**src/rtl/spi_pkg.sv**
```systemverilog
// Shared types and default parameters for the SPI mode-0 master.
package spi_pkg;

    typedef enum logic [1:0] {
        IDLE,
        SETUP,
        XFER,
        HOLD
    } spi_state_t;

    localparam int unsigned SPI_DATA_W  = 16;
    localparam int unsigned SPI_CLK_DIV = 4;

endpackage

```
**src/rtl/flex_counter.sv**
```systemverilog
// Wrapping up-counter: counts 0..ROLLOVER-1 while enabled, then wraps to 0.
// rollover_flag marks the terminal count and is not qualified by count_enable,
// so the caller gates it with its own enable condition.
module flex_counter #(
    parameter int unsigned WIDTH    = 4,
    parameter int unsigned ROLLOVER = 8
) (
    input  logic clk,
    input  logic n_rst,
    input  logic clear,
    input  logic count_enable,
    output logic rollover_flag
);

    localparam logic [WIDTH-1:0] LAST = WIDTH'(ROLLOVER - 1);

    logic [WIDTH-1:0] count;

    assign rollover_flag = (count == LAST);

    // Count register: synchronous clear has priority over counting.
    always_ff @(posedge clk or negedge n_rst) begin
        if (!n_rst) begin
            count <= '0;
        end else if (clear) begin
            count <= '0;
        end else if (count_enable) begin
            if (count == LAST) begin
                count <= '0;
            end else begin
                count <= count + 1'b1;
            end
        end
    end

endmodule

```
**src/rtl/spi_master.sv**
```systemverilog
// SPI mode-0 (CPOL=0, CPHA=0) master: one full-duplex MSB-first frame per
// accepted start, framed by SETUP and HOLD guard intervals of CLK_DIV cycles.
module spi_master
    import spi_pkg::*;
#(
    parameter int unsigned DATA_W  = SPI_DATA_W,
    parameter int unsigned CLK_DIV = SPI_CLK_DIV
) (
    input  logic              clk,
    input  logic              n_rst,
    input  logic              start,
    input  logic [DATA_W-1:0] tx_data,
    input  logic              miso,
    output logic              sck,
    output logic              mosi,
    output logic              nss,
    output logic              busy,
    output logic              done,
    output logic [DATA_W-1:0] rx_data
);

    localparam int unsigned HALF_W = (CLK_DIV > 1) ? $clog2(CLK_DIV) : 1;
    localparam int unsigned BIT_W  = $clog2(DATA_W);

    spi_state_t        state;
    logic [DATA_W-1:0] tx_shift;
    logic [DATA_W-1:0] rx_shift;

    logic half_tc;
    logic bit_tc;
    logic half_end;
    logic active;

    assign active   = (state != IDLE);
    assign half_end = active && half_tc;

    flex_counter #(
        .WIDTH    (HALF_W),
        .ROLLOVER (CLK_DIV)
    ) u_half_cnt (
        .clk           (clk),
        .n_rst         (n_rst),
        .clear         (!active),
        .count_enable  (active),
        .rollover_flag (half_tc)
    );

    // Advances at the end of each low phase; its terminal count marks the last bit.
    flex_counter #(
        .WIDTH    (BIT_W),
        .ROLLOVER (DATA_W)
    ) u_bit_cnt (
        .clk           (clk),
        .n_rst         (n_rst),
        .clear         (!active),
        .count_enable  ((state == XFER) && half_end && !sck),
        .rollover_flag (bit_tc)
    );

    // Frame sequencer, shift registers and registered SPI/handshake outputs.
    always_ff @(posedge clk or negedge n_rst) begin
        if (!n_rst) begin
            state    <= IDLE;
            tx_shift <= '0;
            rx_shift <= '0;
            sck      <= 1'b0;
            mosi     <= 1'b0;
            nss      <= 1'b1;
            busy     <= 1'b0;
            done     <= 1'b0;
            rx_data  <= '0;
        end else begin
            done <= 1'b0;
            case (state)
                IDLE: begin
                    if (start) begin
                        state    <= SETUP;
                        tx_shift <= tx_data;
                        mosi     <= tx_data[DATA_W-1];
                        nss      <= 1'b0;
                        busy     <= 1'b1;
                    end
                end
                SETUP: begin
                    if (half_end) begin
                        state <= XFER;
                        sck   <= 1'b1;
                    end
                end
                XFER: begin
                    if (half_end) begin
                        if (sck) begin
                            // End of high phase: sample, then present the next bit
                            // unless this was the last one (mosi keeps the LSB).
                            sck      <= 1'b0;
                            rx_shift <= {rx_shift[DATA_W-2:0], miso};
                            if (!bit_tc) begin
                                tx_shift <= tx_shift << 1;
                                mosi     <= tx_shift[DATA_W-2];
                            end
                        end else if (bit_tc) begin
                            state <= HOLD;
                        end else begin
                            sck <= 1'b1;
                        end
                    end
                end
                HOLD: begin
                    if (half_end) begin
                        state   <= IDLE;
                        rx_data <= rx_shift;
                        done    <= 1'b1;
                        busy    <= 1'b0;
                        nss     <= 1'b1;
                        mosi    <= 1'b0;
                    end
                end
                default: state <= IDLE;
            endcase
        end
    end

endmodule

```
**config.mk**
```make
export PLATFORM = asap7
export DESIGN_NAME = spi_master
export DESIGN_NICKNAME = d
export VERILOG_FILES = /design/src/rtl/spi_pkg.sv /design/src/rtl/flex_counter.sv /design/src/rtl/spi_master.sv
export SDC_FILE = /design/constraint.sdc
export NUM_CORES = 1
export LEC_CHECK = 0
export ABC_AREA = 1
export ABC_CLOCK_PERIOD_IN_PS = 390
export BUFFER_PORTS_ARGS = -buffer_cell BUFx2_ASAP7_75t_R
export CAP_MARGIN = 20
export CORE_MARGIN = 1
export CORE_UTILIZATION = 35
export CORNER = TC
export CTS_BUF_LIST = BUFx8_ASAP7_75t_R
export DETAILED_ROUTE_END_ITERATION = 10
export PLACE_DENSITY = 0.54
export SLEW_MARGIN = 15
export SYNTH_ARGS = -nofsm -noshare
export SYNTH_HDL_FRONTEND = slang
export SYNTH_HIERARCHICAL = 1
export SYNTH_MINIMUM_KEEP_SIZE = 0
export SYNTH_SLANG_ARGS = --single-unit
```
**constraint.sdc**
```tcl
# times in ps, capacitances in fF
create_clock -name clk -period 390 [get_ports clk]
set_clock_uncertainty 15 [all_clocks]
set_input_delay 58.5 -clock clk [delete_from_list [all_inputs] [get_ports clk]]
set_output_delay 58.5 -clock clk [all_outputs]
set_load 2 [all_outputs]
```
==> metrics.md, run 1 <==
| Metric | Value |
|---|---|
| Status | completed |
| Final std cells w/o fill | 502 |
| Fin area | 55.8 um^2 |
| IO buf count | 40 |
| Sequential share of power | 38.4% |
| Core area | 131 um^2 |
| Post-synth cell types | 29 |
| Reg2Reg Capture Point | tx_shift[11] |
| Worst vdd ir | 0.00259 V |
| Post-synthesis compound-gate area fraction | 18.5% |
| Post-CTS Setup Repair Bufs | 0 |
| Setup_tns | 0 ps |
| Max transition margin | 48.8% |
| Fin crit period | 323 ps |
| Mapped Cells | 316 |
| Synth top cells by count | DFFASRHQNx1, OAI21x1, INVx1, NAND2x1, AO21x1 |
| R2R cell count | 8 |
| Final nets | 434 |
| Final routed DRC violation total | 0 |
| DR WL M4 | 42 um |
| Tot Pwr | 0.545 mW |
| Multi-input gate area | 19.4 um^2 |
| Crit path from | u_bit_cnt/count[0] |
| Cts bufs inserted | 9 |
| #FFs+latches synth | 60 |
| Final Cycle Share | 82.7% |
| Starting Density | 35.9% |
| Cell Int Power | 0.342 mW |
| Simple-Gate Fraction of Synth Area | 22.1% |
| Comb pwr share | 30.4% |
| Post-Place Worst Slack | 72.6 ps |
| Yosys top cell area share | 48.3% |
| Primary FF master, synth | DFFASRHQNx1 |
| Fin. max-slew vios | 0 |
| Total Routing Usage GR | 5.45% |
| Post-synthesis adder-cell area fraction | 0% |
| Clock Tree Buf Depth | 2 |
| Placed Instances | 487 |
| WS Path Type | reg2reg |
| XOR/XNOR share of the synthesized area | 0.681% |
| FF-to-FF setup slack | 67 ps |
| Register area | 22.7 um^2 |
| Vias in the first global route | 2766 |
| Yosys warning count | 34 |
| Die area | 185 um^2 |
| Worst Setup EP | tx_shift[11] |
| Diode count | 0 |
| Width of the die | 13.6 um |
| Sink Count | 60 |
| Clock-pin slew on the worst setup and hold paths | 14 ps |
| Cts hold-fix bufs | 0 |
| Post-DP HPWL | 532 um |
| Max Cap Viol | 0 |
| Fraction of layout cells with a size suffix above 1 | 22.5% |
| Type of element capturing the critical path | flop |
| First-pass GRT wire length | 1260 um |
| Worst-Skew Late Latency | 52 ps |
| Sw frac | 37.3% |
| Remaining global-route overflow | 0 |
| Total Routed Length | 750 um |
| Fillcell total | 660 |
| Req. time, crit path | 421 ps |
| Die Ht | 13.6 um |
| Setup WS post-layout | 67.3 ps |
| Most frequent cell after synthesis | DFFASRHQNx1 |
| DRT iter0 DRCs | 26 |
| Vias | 2844 |
| FMAX | 3.10 GHz |
| IO Count | 41 |
| Asr flop ratio synth | 100% |
| Cts repair resizes | 0 |
| CP max FO | 29 |
| Post-route ant nets | 0 |
| Synthesized cell area | 47.1 um^2 |
| Pleak | 38.6 nW |
| Main combinational cell family by area after synthesis | simple AND/OR/NAND/NOR gates |
| Top post-synthesis cells by area | DFFASRHQNx1, OAI21x1, NAND2x1, INVx1, NAND2x2 |
| M3 WL | 371 um |
| Largest net degree at the start of global routing | 36 |
| Placer congestion estimate | 0.537 |
| Mean Syn Cell Area | 0.149 um^2 |
| Row count | 42 |
| Post-synthesis sequential area ratio | 48.3% |
| H-tree depth | 3 |
| M2 Wirelength | 304 um |
| RSZ-0062 raised after global routing | no |
| P per Cell Area | 9780 nW/um^2 |
| Area leader, netlist | DFFASRHQNx1 |
| Synthesis-to-finish area growth | 18.4% |
| Hold Crit Class | in2reg |
| DR pass1 iterations | 3 |
| Clk network pwr share | 31.2% |
| Hold Fails Final Rpt | 0 |
| CP Launch Type | flop |
| Worst Tran Pin Value | 164 ps |
| Cell Area, Placed | 53.5 um^2 |
| CTS tree | built |
| Via density | 5.67 |
| Root Driver | BUFx8 |
| Worst Path Arrival | 353 ps |
| Switching power | 0.203 mW |
| R2R Path Start | u_bit_cnt/count[0] |
| Final setup vio count | 0 |
| Drt wl/cell | 1.49 um |
-- metrics by stage --
step	util [%]	hold slack (ps)
after floorplan	-	16.8
after global placement	40.8	41.3
after detailed placement	40.8	41.8
after CTS	42.5	10.7
after global routing	42.5	10.7
final	42.5	12.1
-- critical path, stage by stage (launching register included) --
cell and delay [ps]:
DFFASRHQNx1 79, INVx4 22, AND4x2 45, NOR2x1 15, NAND2x1 21, AOI21x1 14
BUFx3 48, NAND2x1 31, OAI21x1 15
-- layout make-up --
cell class / count / area share, %
tie: 60 / 4.71
inverter: 55 / 4.65
tap: 84 / 4.39
clock inverter: 3 / 0.288
clock buffer: 12 / 3.77
multi-input combinational: 181 / 34.9
timing repair buffer: 47 / 6.54
sequential: 60 / 40.8
-- placed cells by master, fill, tap and decap left out, types with 3 or more instances in the layout --
cell type	n
NAND2x2	14
AO21x1	20
AOI21x1	4
BUFx2	40
DFFASRHQNx1	60
NOR3x1	3
BUFx3	5
OAI21x1	54
NAND2x1	44
AND3x1	18
TIEHIx1	60
INVx1	50
NOR2x1	8
NOR2x2	4
BUFx8	12
INVx3	5
-- registers in the layout, summed over array words and instances (netlist names) --
signal and count:
rx_data 16, rx_shift 16, tx_shift 15, u_bit_cnt/count 4
state 2, u_half_cnt/count 2, busy 1, done 1
mosi 1, nss 1, sck 1
-- routing by layer --
metal | global-route usage [%] | vias to the layer above | share of wire, %
M1 | - | 1119 | -
M2 | 11.7 | 1604 | 41
M3 | 10.3 | 84 | 49
M4 | 2.29 | 37 | 5.6
M5 | 2.64 | 0 | 4.3
M6 | 0 | 0 | 0
M7 | 0 | - | 0
-- cells by family (layout without fill, tap and decap cells) --
logic type             Yosys count  after routing
XOR/XNOR                         2              2
buffers and inverters           72            117
flip-flops                      60             60
other                            3             60
AND/OR/NAND/NOR                100            100
AO/OA/AOI/OAI                   79             79
-- how the worst min path moves through the flow --
| stage | depth (start not counted) | to | startpoint |
|---|---|---|---|
| 5_1_grt | 3 | rx_shift[0] | miso |
| 3_3_place_gp | 1 | rx_shift[5] | rx_shift[5] |
| 4_1_cts | 3 | rx_shift[0] | miso |
| 6_report | 3 | rx_shift[0] | miso |
| 2_1_floorplan | 0 | nss | n_rst |
| 3_5_place_dp | 1 | rx_shift[14] | rx_shift[14] |
-- power by group through the flow --
stage | clock network, mW | logic [mW] | registers (mW)
after floorplan | 0 | 0.159 | 0.205
after global placement | 0 | 0.166 | 0.212
after detailed placement | 0 | 0.168 | 0.212
after CTS | 0.174 | 0.168 | 0.210
after global routing | 0.180 | 0.177 | 0.212
final | 0.170 | 0.166 | 0.209
(Power assumes the default switching activity.)
==> inputs of run 2 (changes only) <==
--- a/config.mk
+++ b/config.mk
@@ -5,8 +5,8 @@
 export SDC_FILE = /design/constraint.sdc
 export NUM_CORES = 1
 export LEC_CHECK = 0
-export ABC_AREA = 1
-export ABC_CLOCK_PERIOD_IN_PS = 390
+export ABC_AREA = 0
+export ABC_CLOCK_PERIOD_IN_PS = 280
 export BUFFER_PORTS_ARGS = -buffer_cell BUFx2_ASAP7_75t_R
 export CAP_MARGIN = 20
 export CORE_MARGIN = 1
@@ -14,7 +14,7 @@
 export CORNER = TC
 export CTS_BUF_LIST = BUFx8_ASAP7_75t_R
 export DETAILED_ROUTE_END_ITERATION = 10
-export PLACE_DENSITY = 0.54
+export PLACE_DENSITY = 0.56
 export SLEW_MARGIN = 15
 export SYNTH_ARGS = -nofsm -noshare
 export SYNTH_HDL_FRONTEND = slang
==> constraint.sdc (replaced) <==
# times in ps, capacitances in fF
create_clock -name clk -period 280 [get_ports clk]
set_clock_uncertainty 15 [all_clocks]
set_input_delay 42 -clock clk [delete_from_list [all_inputs] [get_ports clk]]
set_output_delay 42 -clock clk [all_outputs]
set_load 2 [all_outputs]
==> metrics.md, run 2 <==
| Metric | Value |
|---|---|
| Hold Crit Class | in2async |
| Yosys warning count | 34 (unchanged) |
| Multi-input gate area | 16.7 um^2 (-14%) |
| Worst-Skew Late Latency | 52 ps (about the same) |
| Worst Path Arrival | 299 ps (-54 ps) |
| Mapped Cells | 267 (-16%) |
| Total Routing Usage GR | 5.47% (+0.025 points) |
| Final std cells w/o fill | 464 (-7.6%) |
| Largest net degree at the start of global routing | 42 (+17%) |
| Fin crit period | 269 ps (-53.8 ps) |
| First-pass GRT wire length | 1200 um (-5.0%) |
| Worst vdd ir | 0.00846 V (+230%) |
| Placed Instances | 446 (-8.4%) |
| Die Ht | 13.1 um (-3.7%) |
| Post-DP HPWL | 505 um (-5.2%) |
| Post-synthesis sequential area ratio | 52.8% (+4.5 points) |
| Slowest stage cell, crit path | DFFASRHQNx1 |
| Die area | 171 um^2 (-7.3%) |
| Hold Fails Final Rpt | 1 (+1) |
| Util after Layout | 44.8% (+2.3 points) |
| Biggest regs | rx_data (16), rx_shift (16), tx_shift (15) |
| Yosys top cell area share | 52.8% (+4.5 points) |
| Sink Count | 60 (unchanged) |
| CTS tree | built |
| R2R cell count | 6 (-2) |
| Reg2Reg Capture Point | tx_shift[0] |
| Clock-pin slew on the worst setup and hold paths | 14 ps (about the same) |
| Starting Density | 36.2% (+0.27 points) |
| #FFs+latches synth | 60 (unchanged) |
| Type of element capturing the critical path | flop |
| Diode count | 0 (unchanged) |
| Synth top cells by count | DFFASRHQNx1, INVx1, AND2x2, OA21x2, NAND2x1 |
| Primary FF master, synth | DFFASRHQNx1 |
| FMAX | 3.72 GHz (+20%) |
| Status | finished with violations |
| WS Path Type | reg2reg |
| Post-route ant nets | 0 (unchanged) |
| Asr flop ratio synth | 100% (unchanged) |
| Final Hold Slack | -0.241 ps (-12.4 ps) |
| IO buf count | 40 (unchanged) |
| Worst Tran Pin Value | 92.5 ps (-71.5 ps) |
| Fin area | 53.3 um^2 (-4.4%) |
| Setup WS post-layout | 11.1 ps (-56.2 ps) |
| Remaining global-route overflow | 0 (unchanged) |
| Post-synth cell types | 37 (+28%) |
| Fillcell total | 599 (-9.2%) |
| Max Cap Viol | 0 (unchanged) |
| Clock Tree Buf Depth | 2 (unchanged) |
| Root Driver | BUFx8 |
| Placer congestion estimate | 0.505 (-5.9%) |
| Worst Setup EP | tx_shift[0] |
| Final Cycle Share | 96.0% (+13 points) |
| Synthesis-to-finish area growth | 23.8% |
| Req. time, crit path | 310 ps (-111 ps) |
| Top post-synthesis cells by area | DFFASRHQNx1, AOI22x1, OA211x2, OAI21x1, AND2x2 |
| Vias | 2768 (-2.7%) |
| Post-Place Worst Slack | 6.88 ps (-65.7 ps) |
| Tot Pwr | 1.29 mW (+140%) |
| Most frequent cell after synthesis | DFFASRHQNx1 |
| DR pass1 iterations | 3 (unchanged) |
| CP max FO | 15 (-48%) |
| Synthesized cell area | 43.1 um^2 (-8.5%) |
| Area leader, netlist | DFFASRHQNx1 |
| Critical path, cell by cell | OR3x1 -> NOR2x1 -> NOR2x2 -> AO31x2 -> BUFx6f -> AO32x1 |
| R2R Path Start | u_bit_cnt/count[0] |
| Via density | 5.97 (+5.3%) |
| Final routed DRC violation total | 0 (unchanged) |
| Cts bufs inserted | 9 (unchanged) |
| Total Routed Length | 707 um (-5.7%) |
| Drt wl/cell | 1.52 um (+2.0%) |
| Failing checks | negative hold slack |
| Final setup vio count | 0 (unchanged) |
| CP Launch Type | flop |
| Mean Syn Cell Area | 0.161 um^2 (+8.3%) |
| DRT iter0 DRCs | 55 (+110%) |
| RSZ-0062 raised after global routing | no |
| CP max stage delay | 62 ps (-17 ps) |
| IO Count | 41 (unchanged) |
| Fin. max-slew vios | 0 (unchanged) |
| Crit path from | u_bit_cnt/count[0] |
| Fraction of layout cells with a size suffix above 1 | 38.5% (+16 points) |
| FF-to-FF setup slack | 11 ps (-56 ps) |
| Width of the die | 13.1 um (-3.7%) |
| Pleak | 37.0 nW (-4.1%) |
| Commonest non-fill, non-tap cells in the layout | DFFASRHQNx1, TIEHIx1, BUFx2, INVx1, AND2x2 |
| Register area | 22.7 um^2 (unchanged) |
| H-tree depth | 3 (unchanged) |
| P per Cell Area | 24200 nW/um^2 (+150%) |
| Row count | 40 (-4.8%) |
| Core area | 119 um^2 (-9.2%) |
| Cell Area, Placed | 51.0 um^2 (-4.7%) |
| Max transition margin | 71.1% (+22 points) |
| Vias in the first global route | 2588 (-6.4%) |
| Final nets | 402 (-7.4%) |
## run 2: kinds of logic (layout without fill, tap and decap cells)
logic type	Yosys count	after routing	synth area share [%]
compound gates	90	90	25.0
xor+xnor	2	2	0.779
buf+inv	51	111	8.19
flops	60	60	52.8
other cells	3	60	0.305
simple gates	61	61	12.9
## run 2: repair_timing
| item | CTS | global route |
|---|---|---|
| setup buffers | 0 | 1 |
| hold buffers | 3 | 1 |
| resized for setup | 0 | 1 |
| hold endpoints to repair | 21 | 1 |
| setup endpoints to repair | 0 | 4 |
## run 2: critical path: cells and delay by family (launching register included)
| family | cells | cell delay, ps |
|---|---|---|
| AOI/OAI and AO/OA | 2 | 63 |
| buffers and inverters | 1 | 29 |
| and+or+nand+nor | 3 | 91 |
| DFF | 1 | 62 |
## run 2: area by class of cell
cell class,count,area share [%]
flip-flops and latches,60,42.7
multi-input cells,153,31.4
repair buffers,63,9.84
tie cells,60,4.92
well taps,80,4.38
clock buffers,10,3.28
inverters,35,3.20
clock inverters,3,0.355
## run 2: power by group
group	total (mW)	switching, mW	internal (mW)
combinational	0.557	0.291	0.265
clock	0.214	0.0899	0.124
sequential	0.520	0.0905	0.429
total	1.29	0.472	0.818
## run 2: routing by layer
layer | wire [um] | global-route usage [%]
M2 | 290 | 13.0
M3 | 326 | 9.66
M4 | 57 | 2.04
M5 | 33 | 2.62
M6 | 0 | 0
M7 | 0 | 0
## run 2: per-stage QoR
| stage | hold slack (ps) | setup TNS [ps] |
|---|---|---|
| after global routing | 0.594 | 0 |
| after global placement | 40.7 | 0 |
| after CTS | 0.00123 | 0 |
| after floorplan | 0.332 | -26.6 |
| final | -0.241 | 0 |
| after detailed placement | 41.1 | 0 |
## run 2: worst min-delay path by stage
stage / start / to / slack [ps]
finish: n_rst / done / -0.2
global route: n_rst / done / 0.6
CTS: miso / rx_shift[0] / 0.001
detailed placement: tx_shift[7] / tx_shift[7] / 41
global placement: tx_shift[6] / tx_shift[6] / 41
floorplan: n_rst / nss / 0.3
==> inputs of run 3 (changes only) <==
--- a/config.mk
+++ b/config.mk
@@ -10,11 +10,12 @@
 export BUFFER_PORTS_ARGS = -buffer_cell BUFx2_ASAP7_75t_R
 export CAP_MARGIN = 20
 export CORE_MARGIN = 1
-export CORE_UTILIZATION = 35
+export CORE_UTILIZATION = 30
 export CORNER = TC
 export CTS_BUF_LIST = BUFx8_ASAP7_75t_R
 export DETAILED_ROUTE_END_ITERATION = 10
-export PLACE_DENSITY = 0.56
+export PLACE_DENSITY = 0.5
+export SKIP_LAST_GASP = 1
 export SLEW_MARGIN = 15
 export SYNTH_ARGS = -nofsm -noshare
 export SYNTH_HDL_FRONTEND = slang
==> metrics.md, run 3 (synthesis results as in run 2) <==
| Metric | Value |
|---|---|
| Width of the die | 14.0 um (+6.8%) |
| CP max stage delay | 73 ps (+11 ps) |
| Fin area | 53.7 um^2 (+0.74%) |
| Sw frac | 37.2% (+0.62 points) |
| Total Routed Length | 758 um (+7.2%) |
| Critical path, cell by cell | NOR2x2 -> INVx2 -> OR3x1 -> INVx3 -> BUFx10 -> OA21x2 |
| CP Launch Type | flop |
| Type of element capturing the critical path | flop |
| Cell Int Power | 0.823 mW (+0.54%) |
| Status | completed |
| Pleak | 37.2 nW (+0.57%) |
| H-tree depth | 3 (unchanged) |
| Synthesis-to-finish area growth | 24.7% |
| Util after Layout | 37.9% (-6.9 points) |
| Hold Crit Class | in2reg |
| IO buf count | 40 (unchanged) |
| Slowest stage cell, crit path | DFFASRHQNx1 |
| DRT iter0 DRCs | 56 (+1.8%) |
| Drt wl/cell | 1.60 um (+5.0%) |
| Final routed DRC violation total | 0 (unchanged) |
| Worst vdd ir | 0.00408 V (-52%) |
| Fin crit period | 268 ps (-0.500 ps) |
| Cts bufs inserted | 9 (unchanged) |
| Post-DP HPWL | 510 um (+0.99%) |
| Remaining global-route overflow | 0 (unchanged) |
| Row count | 44 (+10%) |
| Req. time, crit path | 300 ps (-10 ps) |
| Final setup vio count | 0 (unchanged) |
| Cts repair resizes | 0 (unchanged) |
| Clock-pin slew on the worst setup and hold paths | 15 ps (about the same) |
| Die area | 195 um^2 (+14%) |
| Starting Density | 30.4% (-5.8 points) |
| DR pass1 iterations | 4 (+1) |
| Core area | 142 um^2 (+19%) |
| Max Cap Viol | 0 (unchanged) |
| Worst Tran Pin Value | 112 ps (+19.3 ps) |
| IO Count | 41 (unchanged) |
| Max transition margin | 65.1% (-6.0 points) |
| CTS tree | built |
| First-pass GRT wire length | 1280 um (+6.5%) |
| Switching power | 0.487 mW (+3.3%) |
| Biggest regs | rx_data (16), rx_shift (16), tx_shift (15) |
| RSZ-0062 raised after global routing | no |
| Final nets | 401 (-0.25%) |
| Clk network pwr share | 17.9% (+1.3 points) |
| Worst-Skew Late Latency | 53 ps (about the same) |
| Fin. max-slew vios | 0 (unchanged) |
| Cell Area, Placed | 50.7 um^2 (-0.57%) |
| Final Cycle Share | 95.8% (-0.18 points) |
| Placer congestion estimate | 0.516 (+2.1%) |
| P per Cell Area | 24400 nW/um^2 (+0.80%) |
| FMAX | 3.73 GHz (+0.19%) |
| Post-route ant nets | 0 (unchanged) |
| Comb pwr share | 42.4% (-0.8 points) |
| WS Path Type | reg2reg |
| Via density | 5.75 (-3.6%) |
| Fraction of layout cells with a size suffix above 1 | 38.9% (+0.32 points) |
| Commonest non-fill, non-tap cells in the layout | DFFASRHQNx1, TIEHIx1, BUFx2, INVx1, AND2x2 |
| Root Driver | BUFx8 |
| Die Ht | 14.0 um (+6.8%) |
| CP max FO | 34 (+19) |
| Sequential share of power | 39.7% (-0.6 points) |
| Largest net degree at the start of global routing | 61 (+45%) |
| Diode count | 0 (unchanged) |
| Clock Tree Buf Depth | 2 (unchanged) |
| Total Routing Usage GR | 5.22% (-0.25 points) |
| Vias | 2727 (-1.5%) |
| Sink Count | 60 (unchanged) |
| Hold Fails Final Rpt | 0 (-1) |
| Worst Path Arrival | 289 ps (-11 ps) |
| Vias in the first global route | 2666 (+3.0%) |
run 3: cell count changes in the layout (fill, tap and decap cells not counted):
cell | before | now
BUFx4f | 1 | 0
INVx3 | 3 | 4
INVx4 | 2 | 3
INVx6 | 0 | 1
run 3: layout make-up:
type,count,area (um^2)
clock buffers,10,1.75
clock inverters,6,0.467
fillers,702,88.1
inverters,35,1.71
multi-input cells,153,16.7
flip-flops and latches,60,22.7
well taps,88,2.57
tie cells,60,2.62
repair buffers,62,5.13
run 3: stage by stage:
step                instances  hold slack, ps  setup slack, ps  setup TNS, ps  power, mW
global route              474            11.0             2.24              0       1.37
detailed placement        448            41.1             8.00              0       1.07
CTS                       467          0.0529             3.73              0       1.31
finish                    474            13.5             11.6              0       1.31
global placement          448            40.3             10.1              0       1.06
floorplan                 324           0.332            -3.05          -26.6      0.976
run 3: critical path, delay by kind of cell, from the launching register on:
family,cells,cell delay [ps]
buffers and inverters,3,56
AOI/OAI and AO/OA,1,30
and+or+nand+nor,2,65
DFF,1,73
run 3: power by group through the flow:
stage	combinational [mW]	sequential [mW]	clock [mW]
2_1_floorplan	0.464	0.512	0
3_3_place_gp	0.535	0.529	0
3_5_place_dp	0.539	0.530	0
4_1_cts	0.541	0.525	0.241
5_1_grt	0.589	0.529	0.251
6_report	0.555	0.520	0.235
run 3: routing by layer:
metal | vias up | GRT usage, % | wire [um]
M5 | 0 | 2.13 | 26
M6 | 0 | 0 | 0
M1 | 1062 | - | -
M7 | - | 0 | 0
M2 | 1548 | 11.3 | 319
M3 | 87 | 9.67 | 358
M4 | 30 | 2.57 | 54
run 3: repair_timing:
item                                    4_1_cts  5_1_grt
setup buffers                                 0        6
endpoints found under the setup margin        0       17
hold buffers                                  3        1
endpoints found under the hold margin         3       14
run 3: path summary, 6_finish.rpt:
kind,slack (ps),to,cells after the start,start
worst max-delay path,12,rx_data[11],6,u_half_cnt/count[1]
worst min-delay path,13,busy,3,start
worst max register to register,12,rx_data[11],6,u_half_cnt/count[1]
worst min register to register,41,tx_shift[9],1,tx_shift[9]
max in group asynchronous,178,nss,3,n_rst
min in group asynchronous,14,rx_data[3],3,n_rst
